## src/rtl/dual_ram_arbiter.sv

```systemverilog
// dual_ram_arbiter: shares one RAM port between the instruction and data
// caches of two CPUs. Data beats instruction within a CPU, and CPUs take
// turns when both ask. A grant is held until the RAM answers ACCESS, or
// until the owning request is withdrawn.
module dual_ram_arbiter #(
   parameter int CPUS   = 2,
   parameter int WORD_W = 32
) (
   input  logic                          CLK,
   input  logic                          nRST,
   input  logic [CPUS-1:0]               iREN,
   input  logic [CPUS-1:0]               dREN,
   input  logic [CPUS-1:0]               dWEN,
   input  logic [CPUS-1:0][WORD_W-1:0]   iaddr,
   input  logic [CPUS-1:0][WORD_W-1:0]   daddr,
   input  logic [CPUS-1:0][WORD_W-1:0]   dstore,
   output logic [CPUS-1:0]               iwait,
   output logic [CPUS-1:0]               dwait,
   output logic [CPUS-1:0][WORD_W-1:0]   iload,
   output logic [CPUS-1:0][WORD_W-1:0]   dload,
   input  logic [1:0]                    ramstate,
   input  logic [WORD_W-1:0]             ramload,
   output logic                          ramREN,
   output logic                          ramWEN,
   output logic [WORD_W-1:0]             ramaddr,
   output logic [WORD_W-1:0]             ramstore
);

   // RAM state encoding is FREE=0, BUSY=1, ACCESS=2, ERROR=3; only ACCESS
   // changes arbiter behaviour, the other three simply keep the grant.
   localparam logic [1:0] RAM_ACCESS = 2'd2;

   typedef enum logic {
      IDLE,
      GRANT
   } state_t;

   state_t state_q, state_d;
   logic   ownerCpu_q, ownerCpu_d;
   logic   ownerData_q, ownerData_d;
   logic   lastCpu_q, lastCpu_d;

   logic [CPUS-1:0] cpuReq;
   logic [CPUS-1:0] dataReq;
   logic            winner;
   logic            ownerReq;

   assign cpuReq  = iREN | dREN | dWEN;
   assign dataReq = dREN | dWEN;

   // On a tie the CPU that did not complete last wins; otherwise the lone
   // requester wins (cpuReq[1] is 1 exactly when CPU1 is that requester).
   assign winner   = (&cpuReq) ? ~lastCpu_q : cpuReq[1];
   assign ownerReq = ownerData_q ? dataReq[ownerCpu_q] : iREN[ownerCpu_q];

   assign iload = {CPUS{ramload}};
   assign dload = {CPUS{ramload}};

   // Arbiter state register; lastCpu resets to 1 so CPU0 wins the first tie.
   always_ff @(posedge CLK or negedge nRST) begin
      if (!nRST) begin
         state_q     <= IDLE;
         ownerCpu_q  <= 1'b0;
         ownerData_q <= 1'b0;
         lastCpu_q   <= 1'b1;
      end else begin
         state_q     <= state_d;
         ownerCpu_q  <= ownerCpu_d;
         ownerData_q <= ownerData_d;
         lastCpu_q   <= lastCpu_d;
      end
   end

   // Next-state logic and RAM/wait drive; the RAM is only driven in GRANT
   // and the owner's address/data follow the inputs live while granted.
   always_comb begin
      state_d     = state_q;
      ownerCpu_d  = ownerCpu_q;
      ownerData_d = ownerData_q;
      lastCpu_d   = lastCpu_q;
      ramREN      = 1'b0;
      ramWEN      = 1'b0;
      ramaddr     = '0;
      ramstore    = '0;
      iwait       = '1;
      dwait       = '1;
      case (state_q)
         IDLE: begin
            if (|cpuReq) begin
               ownerCpu_d  = winner;
               ownerData_d = dataReq[winner];
               state_d     = GRANT;
            end
         end
         GRANT: begin
            ramstore = dstore[ownerCpu_q];
            if (ownerData_q) begin
               ramaddr = daddr[ownerCpu_q];
               ramWEN  = dWEN[ownerCpu_q];
               ramREN  = dREN[ownerCpu_q] & ~dWEN[ownerCpu_q];
            end else begin
               ramaddr = iaddr[ownerCpu_q];
               ramREN  = iREN[ownerCpu_q];
            end
            if (ramstate == RAM_ACCESS) begin
               if (ownerData_q) begin
                  dwait[ownerCpu_q] = 1'b0;
               end else begin
                  iwait[ownerCpu_q] = 1'b0;
               end
               lastCpu_d = ownerCpu_q;
               state_d   = IDLE;
            end else if (!ownerReq) begin
               state_d = IDLE;
            end
         end
         default: begin
            state_d = IDLE;
         end
      endcase
   end

endmodule

```

## config.mk

```make
export PLATFORM = asap7
export DESIGN_NAME = dual_ram_arbiter
export DESIGN_NICKNAME = d
export VERILOG_FILES = /design/src/rtl/dual_ram_arbiter.sv
export SDC_FILE = /design/constraint.sdc
export NUM_CORES = 1
export LEC_CHECK = 0
export BUFFER_PORTS_ARGS = -buffer_cell BUFx2_ASAP7_75t_R
export CORE_AREA = 1 1 13.9 14.1
export CORNER = TC
export DETAILED_ROUTE_END_ITERATION = 7
export DIE_AREA = 0 0 14.9 15.1
export PLACE_DENSITY = 0.78
export RECOVER_POWER = 100
export SLEW_MARGIN = 5
export SYNTH_ARGS = -nofsm -noshare
export SYNTH_HDL_FRONTEND = slang
export SYNTH_SLANG_ARGS = --single-unit
```

## constraint.sdc

```tcl
# times in ps, capacitances in fF
create_clock -name CLK -period 280 [get_ports CLK]
set_clock_uncertainty 15 [all_clocks]
set_input_delay 56 -clock CLK [delete_from_list [all_inputs] [get_ports CLK]]
set_output_delay 56 -clock CLK [all_outputs]
set_load 1 [all_outputs]
```

## asap7_excerpts/config.mk

```make
# Some lines of asap7/config.mk
# A value set with ?= is a default, which the design's own settings replace.
export DONT_USE_CELLS          = *x1p*_ASAP7* *xp*_ASAP7*
export DONT_USE_CELLS          += SDF* ICG*
export PLACE_DENSITY ?= 0.60
export MIN_ROUTING_LAYER       ?= M2
export MIN_CLK_ROUTING_LAYER   ?= M4
export MAX_ROUTING_LAYER       ?= M7
```

## asap7_excerpts/tech.lef

```lef
# Some lines of asap7/lef/asap7_tech_1x_201209.lef
LAYER M1
  TYPE ROUTING ;
  DIRECTION VERTICAL ;
  PITCH 0.036 ;
  WIDTH 0.018 ;
END M1
LAYER M2
  TYPE ROUTING ;
  DIRECTION HORIZONTAL ;
  WIDTH 0.018 ;
  PITCH 0.045 0.036 ;
END M2
LAYER M3
  TYPE ROUTING ;
  DIRECTION VERTICAL ;
  PITCH 0.036 ;
  WIDTH 0.018 ;
END M3
LAYER M4
  TYPE ROUTING ;
  DIRECTION HORIZONTAL ;
  PITCH 0.048 ;
  WIDTH 0.024 ;
END M4
LAYER M5
  TYPE ROUTING ;
  DIRECTION VERTICAL ;
  PITCH 0.048 ;
  WIDTH 0.024 ;
END M5
LAYER M6
  TYPE ROUTING ;
  DIRECTION HORIZONTAL ;
  PITCH 0.064 ;
  WIDTH 0.032 ;
END M6
LAYER M7
  TYPE ROUTING ;
  DIRECTION VERTICAL ;
  PITCH 0.064 ;
  WIDTH 0.032 ;
  TYPE ROUTING ;
  DIRECTION VERTICAL ;
END M7
# Some lines of asap7/lef/asap7sc7p5t_28_R_1x_220121a.lef
SITE asap7sc7p5t
  CLASS CORE ;
  SIZE 0.054 BY 0.270 ;
END asap7sc7p5t
```

## asap7_excerpts/setRC.tcl

```tcl
# Some lines of asap7/setRC.tcl
# kohm/um and fF/um, for estimates until the routed wires are extracted.
set_layer_rc -layer M2 -resistance 4.62311E-02 -capacitance 1.84542E-01
set_layer_rc -layer M3 -resistance 3.63251E-02 -capacitance 1.53955E-01
set_layer_rc -layer M4 -resistance 2.03083E-02 -capacitance 1.89434E-01
set_layer_rc -layer M5 -resistance 1.93005E-02 -capacitance 1.71593E-01
set_layer_rc -layer M6 -resistance 1.18619E-02 -capacitance 1.76146E-01
set_layer_rc -layer M7 -resistance 1.25311E-02 -capacitance 1.47030E-01
set_wire_rc -signal -resistance 3.23151E-02 -capacitance 1.73323E-01
set_wire_rc -clock -resistance 5.13971E-02 -capacitance 1.44549E-01
```

## asap7_excerpts/cells.lib

```liberty
/* Parts of the Liberty data used for synthesis and timing (excerpt, values as in the source). It
   holds, for a selection of cell families, the type with the most instances after synthesis (run
   1). Some cells of the worst setup path after layout (run 1) are included. Some of that path's
   arcs have their delay table, with only the index points near the path's slews and loads. Of an
   arc's conditions, only those that set its delay on the path are kept. The other tables are
   samples, cut to their first index points. Units and nominal conditions, the same in each file,
   are given once. Everything else is left out. */
/* asap7/lib/NLDM/asap7sc7p5t_AO_RVT_TT_nldm_211120.lib.gz */
library (asap7sc7p5t_AO_RVT_TT_nldm_211120) {
  delay_model : table_lookup;
  capacitive_load_unit (1,ff);
  leakage_power_unit : "1pW";
  time_unit : "1ps";
  voltage_unit : "1V";
  nom_temperature : 25;
  nom_voltage : 0.7;
  operating_conditions (PVT_0P7V_25C) {
    process : 1;
    temperature : 25;
    voltage : 0.7;
  }
  lu_table_template (delay_template_7x7_x1) {
    variable_1 : input_net_transition;
    variable_2 : total_output_net_capacitance;
  }
  cell (AO21x1_ASAP7_75t_R) {
    area : 0.08748;
    leakage_power () {
      value : 121.333;
    }
    pin (Y) {
      direction : output;
      function : "(A1 * A2) + (B)";
      timing () {
        related_pin : "B";
        timing_sense : positive_unate;
        timing_type : combinational;
        when : "(!A1 * A2)";
        cell_fall (delay_template_7x7_x1) {
          index_1 ("5, 10");
          index_2 ("0.72, 1.44");
          values ( \
            "20.81, 23.8612", \
            "22.0584, 25.1099" \
          );
        }
      }
    }
    pin (A1) {
      direction : input;
      capacitance : 0.556025;
      rise_capacitance : 0.556025;
      fall_capacitance : 0.547479;
    }
    pin (A2) {
      direction : input;
      capacitance : 0.57002;
      rise_capacitance : 0.57002;
      fall_capacitance : 0.56961;
    }
    pin (B) {
      direction : input;
      capacitance : 0.570737;
      rise_capacitance : 0.56451;
      fall_capacitance : 0.570737;
    }
  }
}
/* asap7/lib/NLDM/asap7sc7p5t_INVBUF_RVT_TT_nldm_220122.lib.gz */
library (asap7sc7p5t_INVBUF_RVT_TT_nldm_211120) {
  lu_table_template (delay_template_7x7_x1) {
    variable_1 : input_net_transition;
    variable_2 : total_output_net_capacitance;
  }
  power_lut_template (power_template_7x7_x1) {
    variable_1 : input_transition_time;
    variable_2 : total_output_net_capacitance;
  }
  cell (BUFx2_ASAP7_75t_R) {
    area : 0.0729;
    leakage_power () {
      value : 136.426;
    }
    pin (Y) {
      direction : output;
      function : "A";
      internal_power () {
        related_pin : "A";
        rise_power (power_template_7x7_x1) {
          index_1 ("5, 10, 20");
          index_2 ("1.44, 2.88");
          values ( \
            "0.173793, 0.182104", \
            "0.170148, 0.177769", \
            "0.162561, 0.167426" \
          );
        }
      }
    }
    pin (A) {
      direction : input;
      capacitance : 0.534279;
      rise_capacitance : 0.534279;
      fall_capacitance : 0.53423;
    }
  }
  cell (BUFx3_ASAP7_75t_R) {
    area : 0.08748;
    pin (Y) {
      direction : output;
      function : "A";
      timing () {
        related_pin : "A";
        timing_sense : positive_unate;
        timing_type : combinational;
        cell_fall (delay_template_7x7_x1) {
          index_1 ("5, 10, 20");
          index_2 ("1.44, 2.88, 5.76");
          values ( \
            "16.6395, 18.8667, 22.6254", \
            "18.3329, 20.5664, 24.3236", \
            "22.0225, 24.2364, 27.9728" \
          );
        }
      }
    }
    pin (A) {
      direction : input;
      capacitance : 0.62959;
      rise_capacitance : 0.62959;
      fall_capacitance : 0.629566;
    }
  }
}
/* asap7/lib/NLDM/asap7sc7p5t_OA_RVT_TT_nldm_211120.lib.gz */
library (asap7sc7p5t_OA_RVT_TT_nldm_211120) {
  lu_table_template (delay_template_7x7_x1) {
    variable_1 : input_net_transition;
    variable_2 : total_output_net_capacitance;
  }
  cell (OA211x2_ASAP7_75t_R) {
    area : 0.11664;
    leakage_power () {
      value : 158.446;
    }
    pin (Y) {
      direction : output;
      function : "(A1 * B * C) + (A2 * B * C)";
      timing () {
        related_pin : "B";
        timing_sense : positive_unate;
        timing_type : combinational;
        when : "(A1 * A2 * C)";
        cell_fall (delay_template_7x7_x1) {
          index_1 ("5, 10, 20");
          index_2 ("1.44, 2.88, 5.76");
          values ( \
            "35.09, 39.0991, 45.5272", \
            "36.8354, 40.8781, 47.2683", \
            "40.1358, 44.159, 50.5925" \
          );
        }
      }
    }
    pin (A1) {
      direction : input;
      capacitance : 0.488092;
      rise_capacitance : 0.483123;
      fall_capacitance : 0.488092;
    }
    pin (A2) {
      direction : input;
      capacitance : 0.516908;
      rise_capacitance : 0.516651;
      fall_capacitance : 0.516908;
    }
    pin (B) {
      direction : input;
      capacitance : 0.393812;
      rise_capacitance : 0.393812;
      fall_capacitance : 0.387549;
    }
    pin (C) {
      direction : input;
      capacitance : 0.404454;
      rise_capacitance : 0.404454;
      fall_capacitance : 0.395856;
    }
  }
}
/* asap7/lib/NLDM/asap7sc7p5t_SEQ_RVT_TT_nldm_220123.lib */
library (asap7sc7p5t_SEQ_RVT_TT_nldm_220123) {
  lu_table_template (delay_template_7x7) {
    variable_1 : input_net_transition;
    variable_2 : total_output_net_capacitance;
  }
  cell (DFFASRHQNx1_ASAP7_75t_R) {
    area : 0.37908;
    pin (QN) {
      direction : output;
      function : "IQN";
      timing () {
        related_pin : "CLK";
        timing_sense : non_unate;
        timing_type : rising_edge;
        cell_fall (delay_template_7x7) {
          index_1 ("5, 10, 20");
          index_2 ("0.72, 1.44, 2.88, 5.76");
          values ( \
            "52.3163, 58.133, 67.2161, 80.6453", \
            "54.0278, 59.8579, 68.9454, 82.3745", \
            "57.3852, 63.2169, 72.3062, 85.7377" \
          );
        }
      }
    }
    pin (CLK) {
      direction : input;
      capacitance : 0.462899;
      rise_capacitance : 0.462899;
      fall_capacitance : 0.461096;
    }
    pin (D) {
      direction : input;
      capacitance : 0.561679;
      rise_capacitance : 0.561679;
      fall_capacitance : 0.558755;
    }
    pin (RESETN) {
      direction : input;
      capacitance : 0.73979;
      rise_capacitance : 0.73979;
      fall_capacitance : 0.737324;
    }
    pin (SETN) {
      direction : input;
      capacitance : 1.07945;
      rise_capacitance : 1.07724;
      fall_capacitance : 1.07945;
    }
    ff (IQN,IQNN) {
      clear : "!SETN";
      clocked_on : "CLK";
      next_state : "!D";
      preset : "!RESETN";
    }
  }
}
/* asap7/lib/NLDM/asap7sc7p5t_SIMPLE_RVT_TT_nldm_211120.lib.gz */
library (asap7sc7p5t_SIMPLE_RVT_TT_nldm_211120) {
  lu_table_template (delay_template_7x7_x1) {
    variable_1 : input_net_transition;
    variable_2 : total_output_net_capacitance;
  }
  cell (AND2x2_ASAP7_75t_R) {
    area : 0.08748;
    leakage_power () {
      value : 149.786;
    }
    pin (Y) {
      direction : output;
      function : "(A * B)";
      timing () {
        related_pin : "A";
        timing_sense : positive_unate;
        timing_type : combinational;
        cell_fall (delay_template_7x7_x1) {
          index_1 ("10, 20, 40");
          index_2 ("1.44, 2.88");
          values ( \
            "21.725, 24.9537", \
            "25.4196, 28.5315", \
            "32.0602, 35.2617" \
          );
        }
      }
    }
    pin (A) {
      direction : input;
      capacitance : 0.483326;
      rise_capacitance : 0.483326;
      fall_capacitance : 0.470103;
    }
    pin (B) {
      direction : input;
      capacitance : 0.526322;
      rise_capacitance : 0.526025;
      fall_capacitance : 0.526322;
    }
  }
  cell (OR2x2_ASAP7_75t_R) {
    area : 0.08748;
    leakage_power () {
      value : 150.186;
    }
    pin (Y) {
      direction : output;
      function : "(A) + (B)";
      timing () {
        related_pin : "B";
        timing_sense : positive_unate;
        timing_type : combinational;
        cell_fall (delay_template_7x7_x1) {
          index_1 ("10, 20, 40");
          index_2 ("1.44, 2.88, 5.76");
          values ( \
            "24.0987, 27.5225, 33.2169", \
            "27.3217, 30.7461, 36.4453", \
            "33.2661, 36.7419, 42.4701" \
          );
        }
      }
    }
    pin (A) {
      direction : input;
      capacitance : 0.506717;
      rise_capacitance : 0.495458;
      fall_capacitance : 0.506717;
    }
    pin (B) {
      direction : input;
      capacitance : 0.520764;
      rise_capacitance : 0.520764;
      fall_capacitance : 0.519559;
    }
  }
}
```

After elaboration in Yosys (flattened, before gate mapping)
Index checks and enable logic that the tools add are counted.

word-level totals
  register bits after elaboration = 4
  output and inout port bits = 198

cells by class
  equality and inequality tests = 1
  order comparisons = 3
  reductions and logical operators = 5
  multiplexer cells = 37
  bitwise operators = 8

operator list
  cell                                                                   count
  32-bit two-way mux                                                     9
  1-bit two-way mux                                                      20
  2-bit two-way mux                                                      6
  2-bit bitwise OR                                                       3
  2-bit AND reduction                                                    3
  1-bit by 2-bit < comparator with 1-bit output (second input constant)  2
  1-bit inverter                                                         3
  2-bit equality test (second input constant)                            1
  2-bit inverter                                                         1
  1-bit case mux with 2 select lines                                     1
  2-bit OR reduction                                                     1
  1-bit bitwise AND                                                      1
  1-bit demux with 1-bit select                                          1
  1-bit greater-or-equal comparator (second input constant)              1
  1-bit logical AND                                                      1

Longest topological paths before layout
Gate-level depths: netlist (run 1).

  depth after elaboration = 8
  mapped depth = 6
  gate-level depth less buffers = 4

Worst setup path before layout (run 1)
Ideal clock, no wire load.

  path type = register to output
  start point = register ownerCpu_q
  end point = output port ramREN
  cell stages (with the launch flop) = 6
  data arrival time = 212.0 ps
  buffers on the path = 2
  required time = 209.0 ps
  slack = -3.0 ps
  cell sequence = DFFASRHQNx1 > BUFx3 > BUFx2 > AND2x2 > AO32x1 > OA21x2

between the ends
  longest elaborated chain between the ends = 6
  elaborated cells on any way between the ends = 10
  those cells by class = 8 x mux; 2 x bitwise

ends and longest elaborated chain
  element                                               line  text
  start: declaration                                    39    logic ownerCpu_q, ownerCpu_d;
  start signal: assignment                              68    ownerCpu_q <= ownerCpu_d;
  1-bit two-way mux (not written as such) (2 in a row)  100   ramREN = dREN[ownerCpu_q] & ~dWEN[ownerCpu_q];
  1-bit inverter                                        100
  1-bit bitwise AND                                     100
  1-bit two-way mux *                                   97    if (ownerData_q) begin
  1-bit two-way mux *                                   87    case (state_q)
  end: declaration                                      23    output logic ramREN,

Every way passes the cells marked *; elsewhere a longest branch is shown, timed or not. The select of a mux whose other input is x is not followed.

Worst setup path in the final report (run 1)
  start point = register ownerCpu_q
  end point = output port ramaddr[11]

between the ends
  longest elaborated chain between the ends = 4
  elaborated cells on any way between the ends = 6
  those cells by class = 6 x mux

ends and longest elaborated chain
  element                                                    line     text
  32-bit two-way mux, on equally long branches (2 in a row)  102, 98
  32-bit two-way mux *                                       97
  32-bit two-way mux *                                       87
  end: declaration                                           25       output logic [WORD_W-1:0] ramaddr,

Marks and branches as above.

Cells and area after synthesis (run 1), for the excerpt's cell types
instances and area
  cell                           count  total area (sq um)
  BUFx2                          159    11.591
  AND2x2                         131    11.460
  AO21x1                         99     8.661
  OA211x2                        32     3.732
  OR2x2                          32     2.799
  DFFASRHQNx1                    4      1.516
  BUFx3                          4      0.350
  types not in the excerpt (13)  40     3.397
  all cells                      501    43.507

Slew, load and delay along the final worst setup path (run 1)
Extracted parasitics: loads include the wires, and delays are computed at the effective capacitance, not at the whole load.

start of the path
  path type = register to output
  launch clock arrival = 43.6 ps

arc by arc
  cell         pins     transitions  input wire delay (ps)  input transition (ps)  fanout  output load (fF)  cell delay (ps)  arrival at the output (ps)
  DFFASRHQNx1  CLK->QN  rise->fall   0.0                    9.8                    2       2.51              66.4             110.0
  BUFx6f       A->Y     fall->fall   0.1                    36.0                   5       10.23             30.8             140.9
  BUFx12f      A->Y     fall->fall   0.5                    18.5                   8       7.53              20.8             162.2
  AND2x2       A->Y     fall->fall   3.3                    14.7                   1       0.63              21.7             187.2
  AO21x1       B->Y     fall->fall   0.0                    7.3                    1       1.01              22.6             209.8
  OR2x2        B->Y     fall->fall   0.2                    11.8                   1       0.59              22.7             232.6
  OA211x2      B->Y     fall->fall   0.0                    9.4                    1       0.89              35.1             267.7
  BUFx3        A->Y     fall->fall   0.1                    13.6                   1       1.18              19.2             287.0

at the end point
  data arrival time = 287.1 ps
  required time = 209.0 ps
  slack = -78.1 ps

==> results.md, run 1 <==
- Routed WL: 1.62 mm
- Worst Setup End Kind: output port
- WHS: 5.25 ps
- First-pass GRT wire length: 2.41 mm
- Max cap viols: 0
- Inserted Diodes: 0
- Status: complete, but fails checks
- Final worst path period share: 1.28
- Sequential element share of the synthesized area: 0.0349
- Synthesized area: 43.5 um2
- Worst setup margin: -78.1 ps
- I/O pins: 432
- Crit Path Class: reg -> out
- Layout fillers: 865
- Setup TNS: -4495 ps
- WP data arrival: 287 ps
- Core area: 167 um2
- Total CTS buffers: 3
- Worst VDD drop: 3.45 mV
- Crit path launch type: register
- PwrDens: 22300 nW/um2
- Root buffer cell: BUFx4
- Hold Path Class: in -> async
- Die W: 14.9 um
- Worst-margin pin slew: 87.6 ps
- Delay-heaviest family, CP: buffers and inverters
- Drt pass-1 iters: 2
- Final Slew Violations: 0
- Worst-path maximum fanout: 8
- Drc violations: 0
- DP Worst Slack: -47.3 ps
- Final Hold Viols: 0
- IO Port Bufs: 271
- Final #Nets: 891
- DRT antenna net count: 0
- # rows: 48
- Worst path max stage delay: 66 ps
- Gpl congestion: 0.564
- Gr ovfl total: 0
- Failing checks: setup timing
- Placed insts: 729
- Vias in the first global route: 4729
- Highest clock rate: 2790 MHz
- Routed via count: 4771
- Commonest cells after routing, fill and taps aside: BUFx2 (239), AND2x2 (110), AO21x1 (99), BUFx3 (47)
- Skew-Pair Late Insertion Delay: 44 ps
- Relative slew slack: 0.726
- Post-synthesis instance total: 501
- Leakage: 0.0603 uW
- Worst EP required: 209 ps
- YS warnings: 1
- Layout cell share with drive strength beyond 1: 0.789
- Die Area: 225 um2
- Slowest-stage cell, CP: DFFASRHQNx1
- Clock tree from TritonCTS: built
- WP buf/inv: 3
- Area grow syn2layout: 44.4%
- Initial Utilization: 0.261
- DR vias/cell: 6.35
- Avg WL per Cell: 2.15 um
- GRT Total Usage: 0.0829
- Die height: 15.1 um
- Synth Area per Inst: 0.0868 um2
- Unrepaired setup endpoints after global routing: true
- Tmin final: 358 ps
- Clock Tree Buf Depth: 2
- CTS H-tree lvls: 1
- Initial DRC Count: 55
- Sink Count: 4
- Flop and latch count out of synthesis: 4
- CP cell instances: BUFx6f, BUFx12f, AND2x2, AO21x1, OR2x2, OA211x2, BUFx3
- Final cell count without fillers: 751
- Yosys cell types: 20
- Worst-path clk slew: 10 ps
- Setup Viol. Count Final: 70
- Commonest non-fill, non-tap cell in the layout: BUFx2
- Largest net degree at the start of global routing: 46
- Dpl hpwl: 1.25 mm
## through the flow
step           power, uW  cell area [um2]   util
2_1_floorplan        867             43.7      -
3_3_place_gp        1140             56.4  0.338
3_5_place_dp        1140             56.4  0.338
4_1_cts             1410             62.5  0.375
5_1_grt             1470             62.8  0.377
6_report            1400             62.8  0.377
## routing by layer
layer  wire length [um]  vias up  GRT usage
M3                  669      408      0.154
M7                    0        -          0
M2                  538     2202      0.163
M4                  181      260     0.0326
M1                    -     1829          -
M5                  189       72     0.0454
M6                   38        0     0.0194
## worst reg2reg max path: stages, from the launching register on
cell and delay, ps:
DFFASRHQNx1 66, BUFx6f 31, BUFx12f 24, AND2x4 21, AO21x1 21, OA21x2 25, BUFx3 18, BUFx3 16
AO21x1 20
## synth_stat cells
| library cell | instances | area [um2] |
|---|---|---|
| BUFx2 | 159 | 11.6 |
| AND2x2 | 131 | 11.5 |
| AO21x1 | 99 | 8.66 |
| OA211x2 | 32 | 3.73 |
| OR2x2 | 32 | 2.80 |
| INVx1 | 10 | 0.437 |
| OR4x1 | 9 | 0.919 |
| BUFx3 | 4 | 0.350 |
| DFFASRHQNx1 | 4 | 1.52 |
| OA21x2 | 4 | 0.408 |
| NAND2x1 | 3 | 0.262 |
| OR3x1 | 3 | 0.262 |
| AND3x1 | 2 | 0.175 |
| AO32x1 | 2 | 0.233 |
| BUFx6f | 2 | 0.292 |
| AND4x1 | 1 | 0.102 |
| INVx2 | 1 | 0.0583 |
| NOR2x1 | 1 | 0.0875 |
| OAI21x1 | 1 | 0.117 |
| TIEHIx1 | 1 | 0.0437 |
## repair_timing
action / in CTS / in global routing
pin swaps: 19 / 8
setup buffers: 11 / 0
gates cloned: 8 / 0
endpoints found under the setup margin: 70 / 70
hold endpoints to repair: 4 / 0
gates resized for setup: 100 / 9
hold buffers: 1 / 0
## layout make-up
type                       instances  area, um2  share of cell area
tap                               96       2.80              0.0446
clock buffer                       3      0.306             0.00487
sequential                         4       1.52              0.0241
inverter                          11      0.598             0.00951
tie                                4      0.175             0.00278
timing repair buffer             313       27.0               0.430
multi-input combinational        320       30.4               0.485
## power by group
part           switching, uW  leakage (uW)  internal (uW)
Sequential              7.25      0.000724           30.3
Combinational            502        0.0592            837
Clock                   6.70      0.000358           19.0
## flip-flops by register name, summed over array words and instances, names as in the netlist
signal and flops:
lastCpu_q 1, ownerCpu_q 1, ownerData_q 1, state_q 1
## final timing paths
kind | from | endpoint | slack (ps) | cells past startpoint
max | ownerCpu_q | ramaddr[11] | -78 | 7
min | nRST | ownerData_q | 5 | 2
max reg2reg | ownerCpu_q | state_q | 16 | 8
max in group asynchronous | nRST | lastCpu_q | 222 | 2
min in group CLK | ramstate[1] | lastCpu_q | 42 | 3
min reg2reg | lastCpu_q | lastCpu_q | 62 | 2
## cells by family after synthesis
family | share of synthesized area
and+or+nand+nor | 0.369
AOI/OAI and AO/OA | 0.302
buffers and inverters | 0.293
DFF | 0.0349
other | 0.00101
No activity file was read; power rests on OpenSTA's default activity.
==> inputs of run 2 (changes only) <==
GPL_TIMING_DRIVEN = 0   (was unset)
==> run 2 against run 1 <==
Compared with the run above: the run still ends with setup timing unresolved; global-route usage increased by 1.9 points; register-to-register slack improved by 32 ps; count of clock-buffer cells in the layout unchanged; clock power shrank 2%; die area stayed put; worst hold slack improved by 0.59 ps; sequential cell count unchanged; worst setup slack better by 3.6 ps; non-clock buffer count increased by 258; critical path depth is the same; combinational power hardly changed; critical endpoint is now ramaddr[16].
==> results.md, run 2 (synthesis gave the netlist of run 1 again) <==
- Placed insts: 999
- Slowest-stage cell, CP: DFFASRHQNx1
- CTS H-tree lvls: 1
- Crit path launch type: register
- Root buffer cell: BUFx4
- Layout fillers: 975
- Worst Setup End Kind: output port
- Area grow syn2layout: 82.9%
- Busiest grt layer: M2
- Routed via count: 5929
- Crit path top cell by count: BUFx6f
- Die height: 15.1 um
- Dpl hpwl: 1.76 mm
- First-pass GRT wire length: 2.94 mm
- Utilization after layout: 0.478
- Total internal power: 882 uW
- WHS: 5.84 ps
- DRT antenna net count: 0
- Combinational Power Share: 0.957
- Final cell count without fillers: 1009
- Vias in the first global route: 5763
- Net Sw Power: 531 uW
- Hold Path Class: in -> async
- Worst-path maximum fanout: 10
- I/O pins: 432
- M4 GRT Util: 0.0541
- Status: complete, but fails checks
- Routed WL: 2.03 mm
- Failing checks: setup timing
- Worst-path clk slew: 10 ps
- Placed Area: 75.5 um2
- Highest clock rate: 2820 MHz
- WP data arrival: 284 ps
- Clock tree from TritonCTS: built
- Layout cell share with drive strength beyond 1: 0.848
- Worst-margin pin slew: 69.0 ps
- Worst path max stage delay: 63 ps
- Final #Nets: 1149
- PwrDens: 17800 nW/um2
- Proportion of power drawn by flip-flops and latches: 0.025
- Die Area: 225 um2
- Grt M3 use: 0.179
- Power share of the clock group: 0.018
- Final Hold Viols: 0
- WL M2: 682 um
- Core area: 167 um2
- Final worst path period share: 1.27
- CP cell instances: BUFx6f, BUFx6f, AND2x2, AO21x1, OR2x2, OA211x2, BUFx2
- Initial Utilization: 0.261
- Inserted Diodes: 0
- GR Util M2: 0.205
- M4 wire length: 284 um
- Relative slew slack: 0.784
- Die W: 14.9 um
- Avg WL per Cell: 2.01 um
- IO Port Bufs: 399
- Clock Tree Buf Depth: 2
- Drt pass-1 iters: 3
- Initial DRC Count: 104
- Unrepaired setup endpoints after global routing: true
- Tmin final: 355 ps
- Total CTS buffers: 3
- Sink Count: 4
- WP buf/inv: 3
- Largest net degree at the start of global routing: 12
- Commonest non-fill, non-tap cell in the layout: BUFx2
- Setup Viol. Count Final: 70
- Delay-heaviest family, CP: buffers and inverters
- Setup TNS: -4422 ps
- Worst VDD drop: 3.28 mV
- Drc violations: 0
- DR WL M3: 803 um
- DR vias/cell: 5.88
- Worst setup margin: -74.5 ps
- Final Slew Violations: 0
- # rows: 48
- Crit Path Class: reg -> out
- Final instance area: 79.6 um2
- Gpl congestion: 0.571
- Net Sw Frac: 0.376
- GRT Total Usage: 0.102
- Max cap viols: 0
- Worst EP required: 209 ps
- Skew-Pair Late Insertion Delay: 44 ps
- Commonest cells after routing, fill and taps aside: BUFx2 (503), AND2x2 (127), AO21x1 (99), BUFx3 (43)
- Leakage: 0.0743 uW
- Gr ovfl total: 0
run 2: cell count changes in the layout (fill, tap and decap cells not counted), moves of 2 or more:
| cell | before | now |
|---|---|---|
| AND2x2 | 110 | 127 |
| AND2x4 | 21 | 4 |
| BUFx12f | 13 | 7 |
| BUFx2 | 239 | 503 |
| BUFx3 | 47 | 43 |
| BUFx4f | 2 | 4 |
| BUFx6f | 11 | 14 |
run 2: final timing paths:
check / from / end / slack, ps / cells past startpoint
setup reg to reg: ownerCpu_q / state_q / 49 / 6
setup / recovery: ownerCpu_q / ramaddr[16] / -75 / 7
hold reg to reg: lastCpu_q / lastCpu_q / 63 / 2
hold / removal: nRST / ownerCpu_q / 6 / 2
max in group asynchronous: nRST / lastCpu_q / 221 / 2
min in group CLK: ramstate[1] / lastCpu_q / 42 / 3
run 2: cell type report:
class	count	area [um2]	area share
multi-input cells	320	29.5	0.370
inverters	11	0.539	0.00678
repair buffers	406	30.4	0.382
tie cells	4	0.175	0.00220
plain buffers	165	14.4	0.181
flip-flops and latches	4	1.52	0.0191
clock buffers	3	0.306	0.00385
well taps	96	2.80	0.0352
run 2: timing repair:
item                                    CTS  global route
gates cloned                              3             0
setup buffers                             3             0
endpoints found under the setup margin   70            70
hold endpoints to repair                  4             0
hold buffers                              1             0
resized for setup                       108             2
pin swaps                                 5             2
run 2: through the flow:
| step | power, uW | setup WS [ps] |
|---|---|---|
| after detailed placement | 1230 | -53.3 |
| after floorplan | 867 | -1.09 |
| after global routing | 1480 | -81.2 |
| after global placement | 1230 | -54.3 |
| final | 1410 | -74.5 |
| after CTS | 1420 | -74.0 |
run 2: worst reg2reg max path, stage by stage (launching register included):
cell and delay (ps):
DFFASRHQNx1 63, BUFx6f 28, BUFx12f 25, AND2x2 25
AO21x1 22, OA21x2 25, AO21x1 22
run 2: routing by layer:
layer  share of wire  vias up
M7                 0        -
M1                 -     2345
M2              0.34     2728
M4              0.14      253
M3              0.40      603
M5              0.13        0
M6                 0        0
run 2: power by group through the flow:
stage	clock [uW]	sequential (uW)	combinational [uW]
after global placement	0	40.3	1190
after CTS	25.8	35.9	1360
after global routing	27.1	36.6	1410
after floorplan	0	37.2	830
final	25.3	36.0	1350
after detailed placement	0	40.3	1190
==> inputs of run 3 (changes only) <==
PLACE_DENSITY = 0.76   (was 0.78)
TNS_END_PERCENT = 100   (was unset)
clock period = 401 ps   (was 280 ps; I/O delays follow)
==> run 3 against run 2 <==
Compared with the run above: the flow now finishes without violations; via count shrank 1.2%; cell area shrank 4.4%; non-clock buffer count shrank 6; clock power shrank 29%; wire length shrank 0.84%; cell count shrank 0.59%; global-route usage is essentially flat; core utilization shrank 2.1 points; critical path type unchanged; critical endpoint is now ramstore[20].
==> results.md, run 3 (synthesis gave the netlist of run 1 again) <==
- Core area: 167 um2
- Drt pass-1 iters: 4
- Dpl hpwl: 1.80 mm
- Final cell count without fillers: 1003
- Layout fillers: 968
- Routed via count: 5858
- WHS: 13.7 ps
- IO Port Bufs: 399
- Clock Tree Buf Depth: 2
- Register Area: 1.52 um2
- GRT Total Usage: 0.101
- Gr ovfl total: 0
- Unrepaired setup endpoints after global routing: false
- Commonest cells after routing, fill and taps aside: BUFx2 (554), AND2x2 (131), AO21x1 (99), OR2x2 (32), OA211x2 (32)
- Largest net degree at the start of global routing: 11
- Die height: 15.1 um
- WP data arrival: 294 ps
- Worst-path clk slew: 10 ps
- Max cap viols: 0
- Final worst path period share: 0.970
- Placed insts: 999
- Initial Utilization: 0.261
- Vias in the first global route: 5742
- Inserted Diodes: 0
- DR vias/cell: 5.84
- Footprint of the multi-input gates: 29.2 um2
- Relative slew slack: 0.852
- Status: completed
- Sink Count: 4
- CTS H-tree lvls: 1
- Worst-path maximum fanout: 10
- Routed WL: 2.02 mm
- Die W: 14.9 um
- Clock tree from TritonCTS: built
- Worst Setup End Kind: output port
- DRT antenna net count: 0
- # rows: 48
- Skew-Pair Late Insertion Delay: 44 ps
- Final #Nets: 1143
- Final Slew Violations: 0
- Die Area: 225 um2
- Hold Path Class: in -> async
- Final Hold Viols: 0
- Crit path launch type: register
- Commonest non-fill, non-tap cell in the layout: BUFx2
- PwrDens: 11500 nW/um2
- Root buffer cell: BUFx4
- Setup Viol. Count Final: 0
- Crit Path Class: reg -> out
- Worst EP required: 306 ps
- Area grow syn2layout: 74.8%
- Setup TNS: 0 ps
- Layout cell share with drive strength beyond 1: 0.848
- I/O pins: 432
- Worst-margin pin slew: 47.4 ps
- Total CTS buffers: 3
- Leakage: 0.0674 uW
- First-pass GRT wire length: 2.92 mm
- Drc violations: 0
- Initial DRC Count: 102
- Highest clock rate: 2570 MHz
- Gpl congestion: 0.568
- Tmin final: 389 ps
- Avg WL per Cell: 2.01 um
- Worst VDD drop: 2.60 mV
## run 3: cell count changes in the layout (fill, tap and decap cells not counted), sizes merged
cell / change
BUF: -6
## run 3: worst max-delay path: stages, from the launching register on
cell,delay [ps]
DFFASRHQNx1,58
BUFx6f,25
INVx2,11
BUFx6f,21
BUFx3,28
BUFx2,36
AO21x1,25
AND2x2,21
BUFx2,18
## run 3: metrics by stage
stage,total power (uW),area [um2],util,setup slack [ps]
2_1_floorplan,605,43.6,-,93.8
3_3_place_gp,861,75.5,0.453,31.8
3_5_place_dp,863,75.5,0.453,34.0
4_1_cts,886,76.0,0.456,4.89
5_1_grt,922,76.0,0.457,1.52
6_report,878,76.0,0.457,11.9
## run 3: what timing repair did
item                       4_1_cts  5_1_grt
hold endpoints to repair         0        0
hold buffers                     0        0
setup buffers                    1        0
gates resized for setup          0        6
pin swaps                        0        0
setup endpoints to repair       45       18
## run 3: final timing paths
path / to / from / slack (ps) / cells after the start
worst min register to register: lastCpu_q / lastCpu_q / 61 / 2
max in group asynchronous: lastCpu_q / nRST / 335 / 1
worst min-delay path: ownerCpu_q / nRST / 14 / 1
worst max register to register: ownerCpu_q / ownerCpu_q / 155 / 6
min in group CLK: lastCpu_q / lastCpu_q / 61 / 2
worst max-delay path: ramstore[20] / ownerCpu_q / 12 / 8
## run 3: cell type report
class | count | area share
multi-input combinational | 320 | 0.384
clock buffer | 3 | 0.00403
tie | 4 | 0.00230
sequential | 4 | 0.0199
timing repair buffer | 400 | 0.384
tap | 96 | 0.0368
inverter | 11 | 0.00671
buffer | 165 | 0.162
## run 3: metal layers
| layer | up-vias | wire length (um) | GRT usage |
|---|---|---|---|
| M7 | - | 0 | 0 |
| M6 | 0 | 0 | 0 |
| M5 | 0 | 258 | 0.0645 |
| M4 | 265 | 312 | 0.0606 |
| M3 | 567 | 789 | 0.182 |
| M2 | 2693 | 655 | 0.195 |
| M1 | 2333 | - | - |
## run 3: where the power goes
part           internal, uW  switching, uW  leakage (uW)
clock network          13.3           4.61      0.000358
registers              21.2           3.51      0.000724
logic                   493            342        0.0663
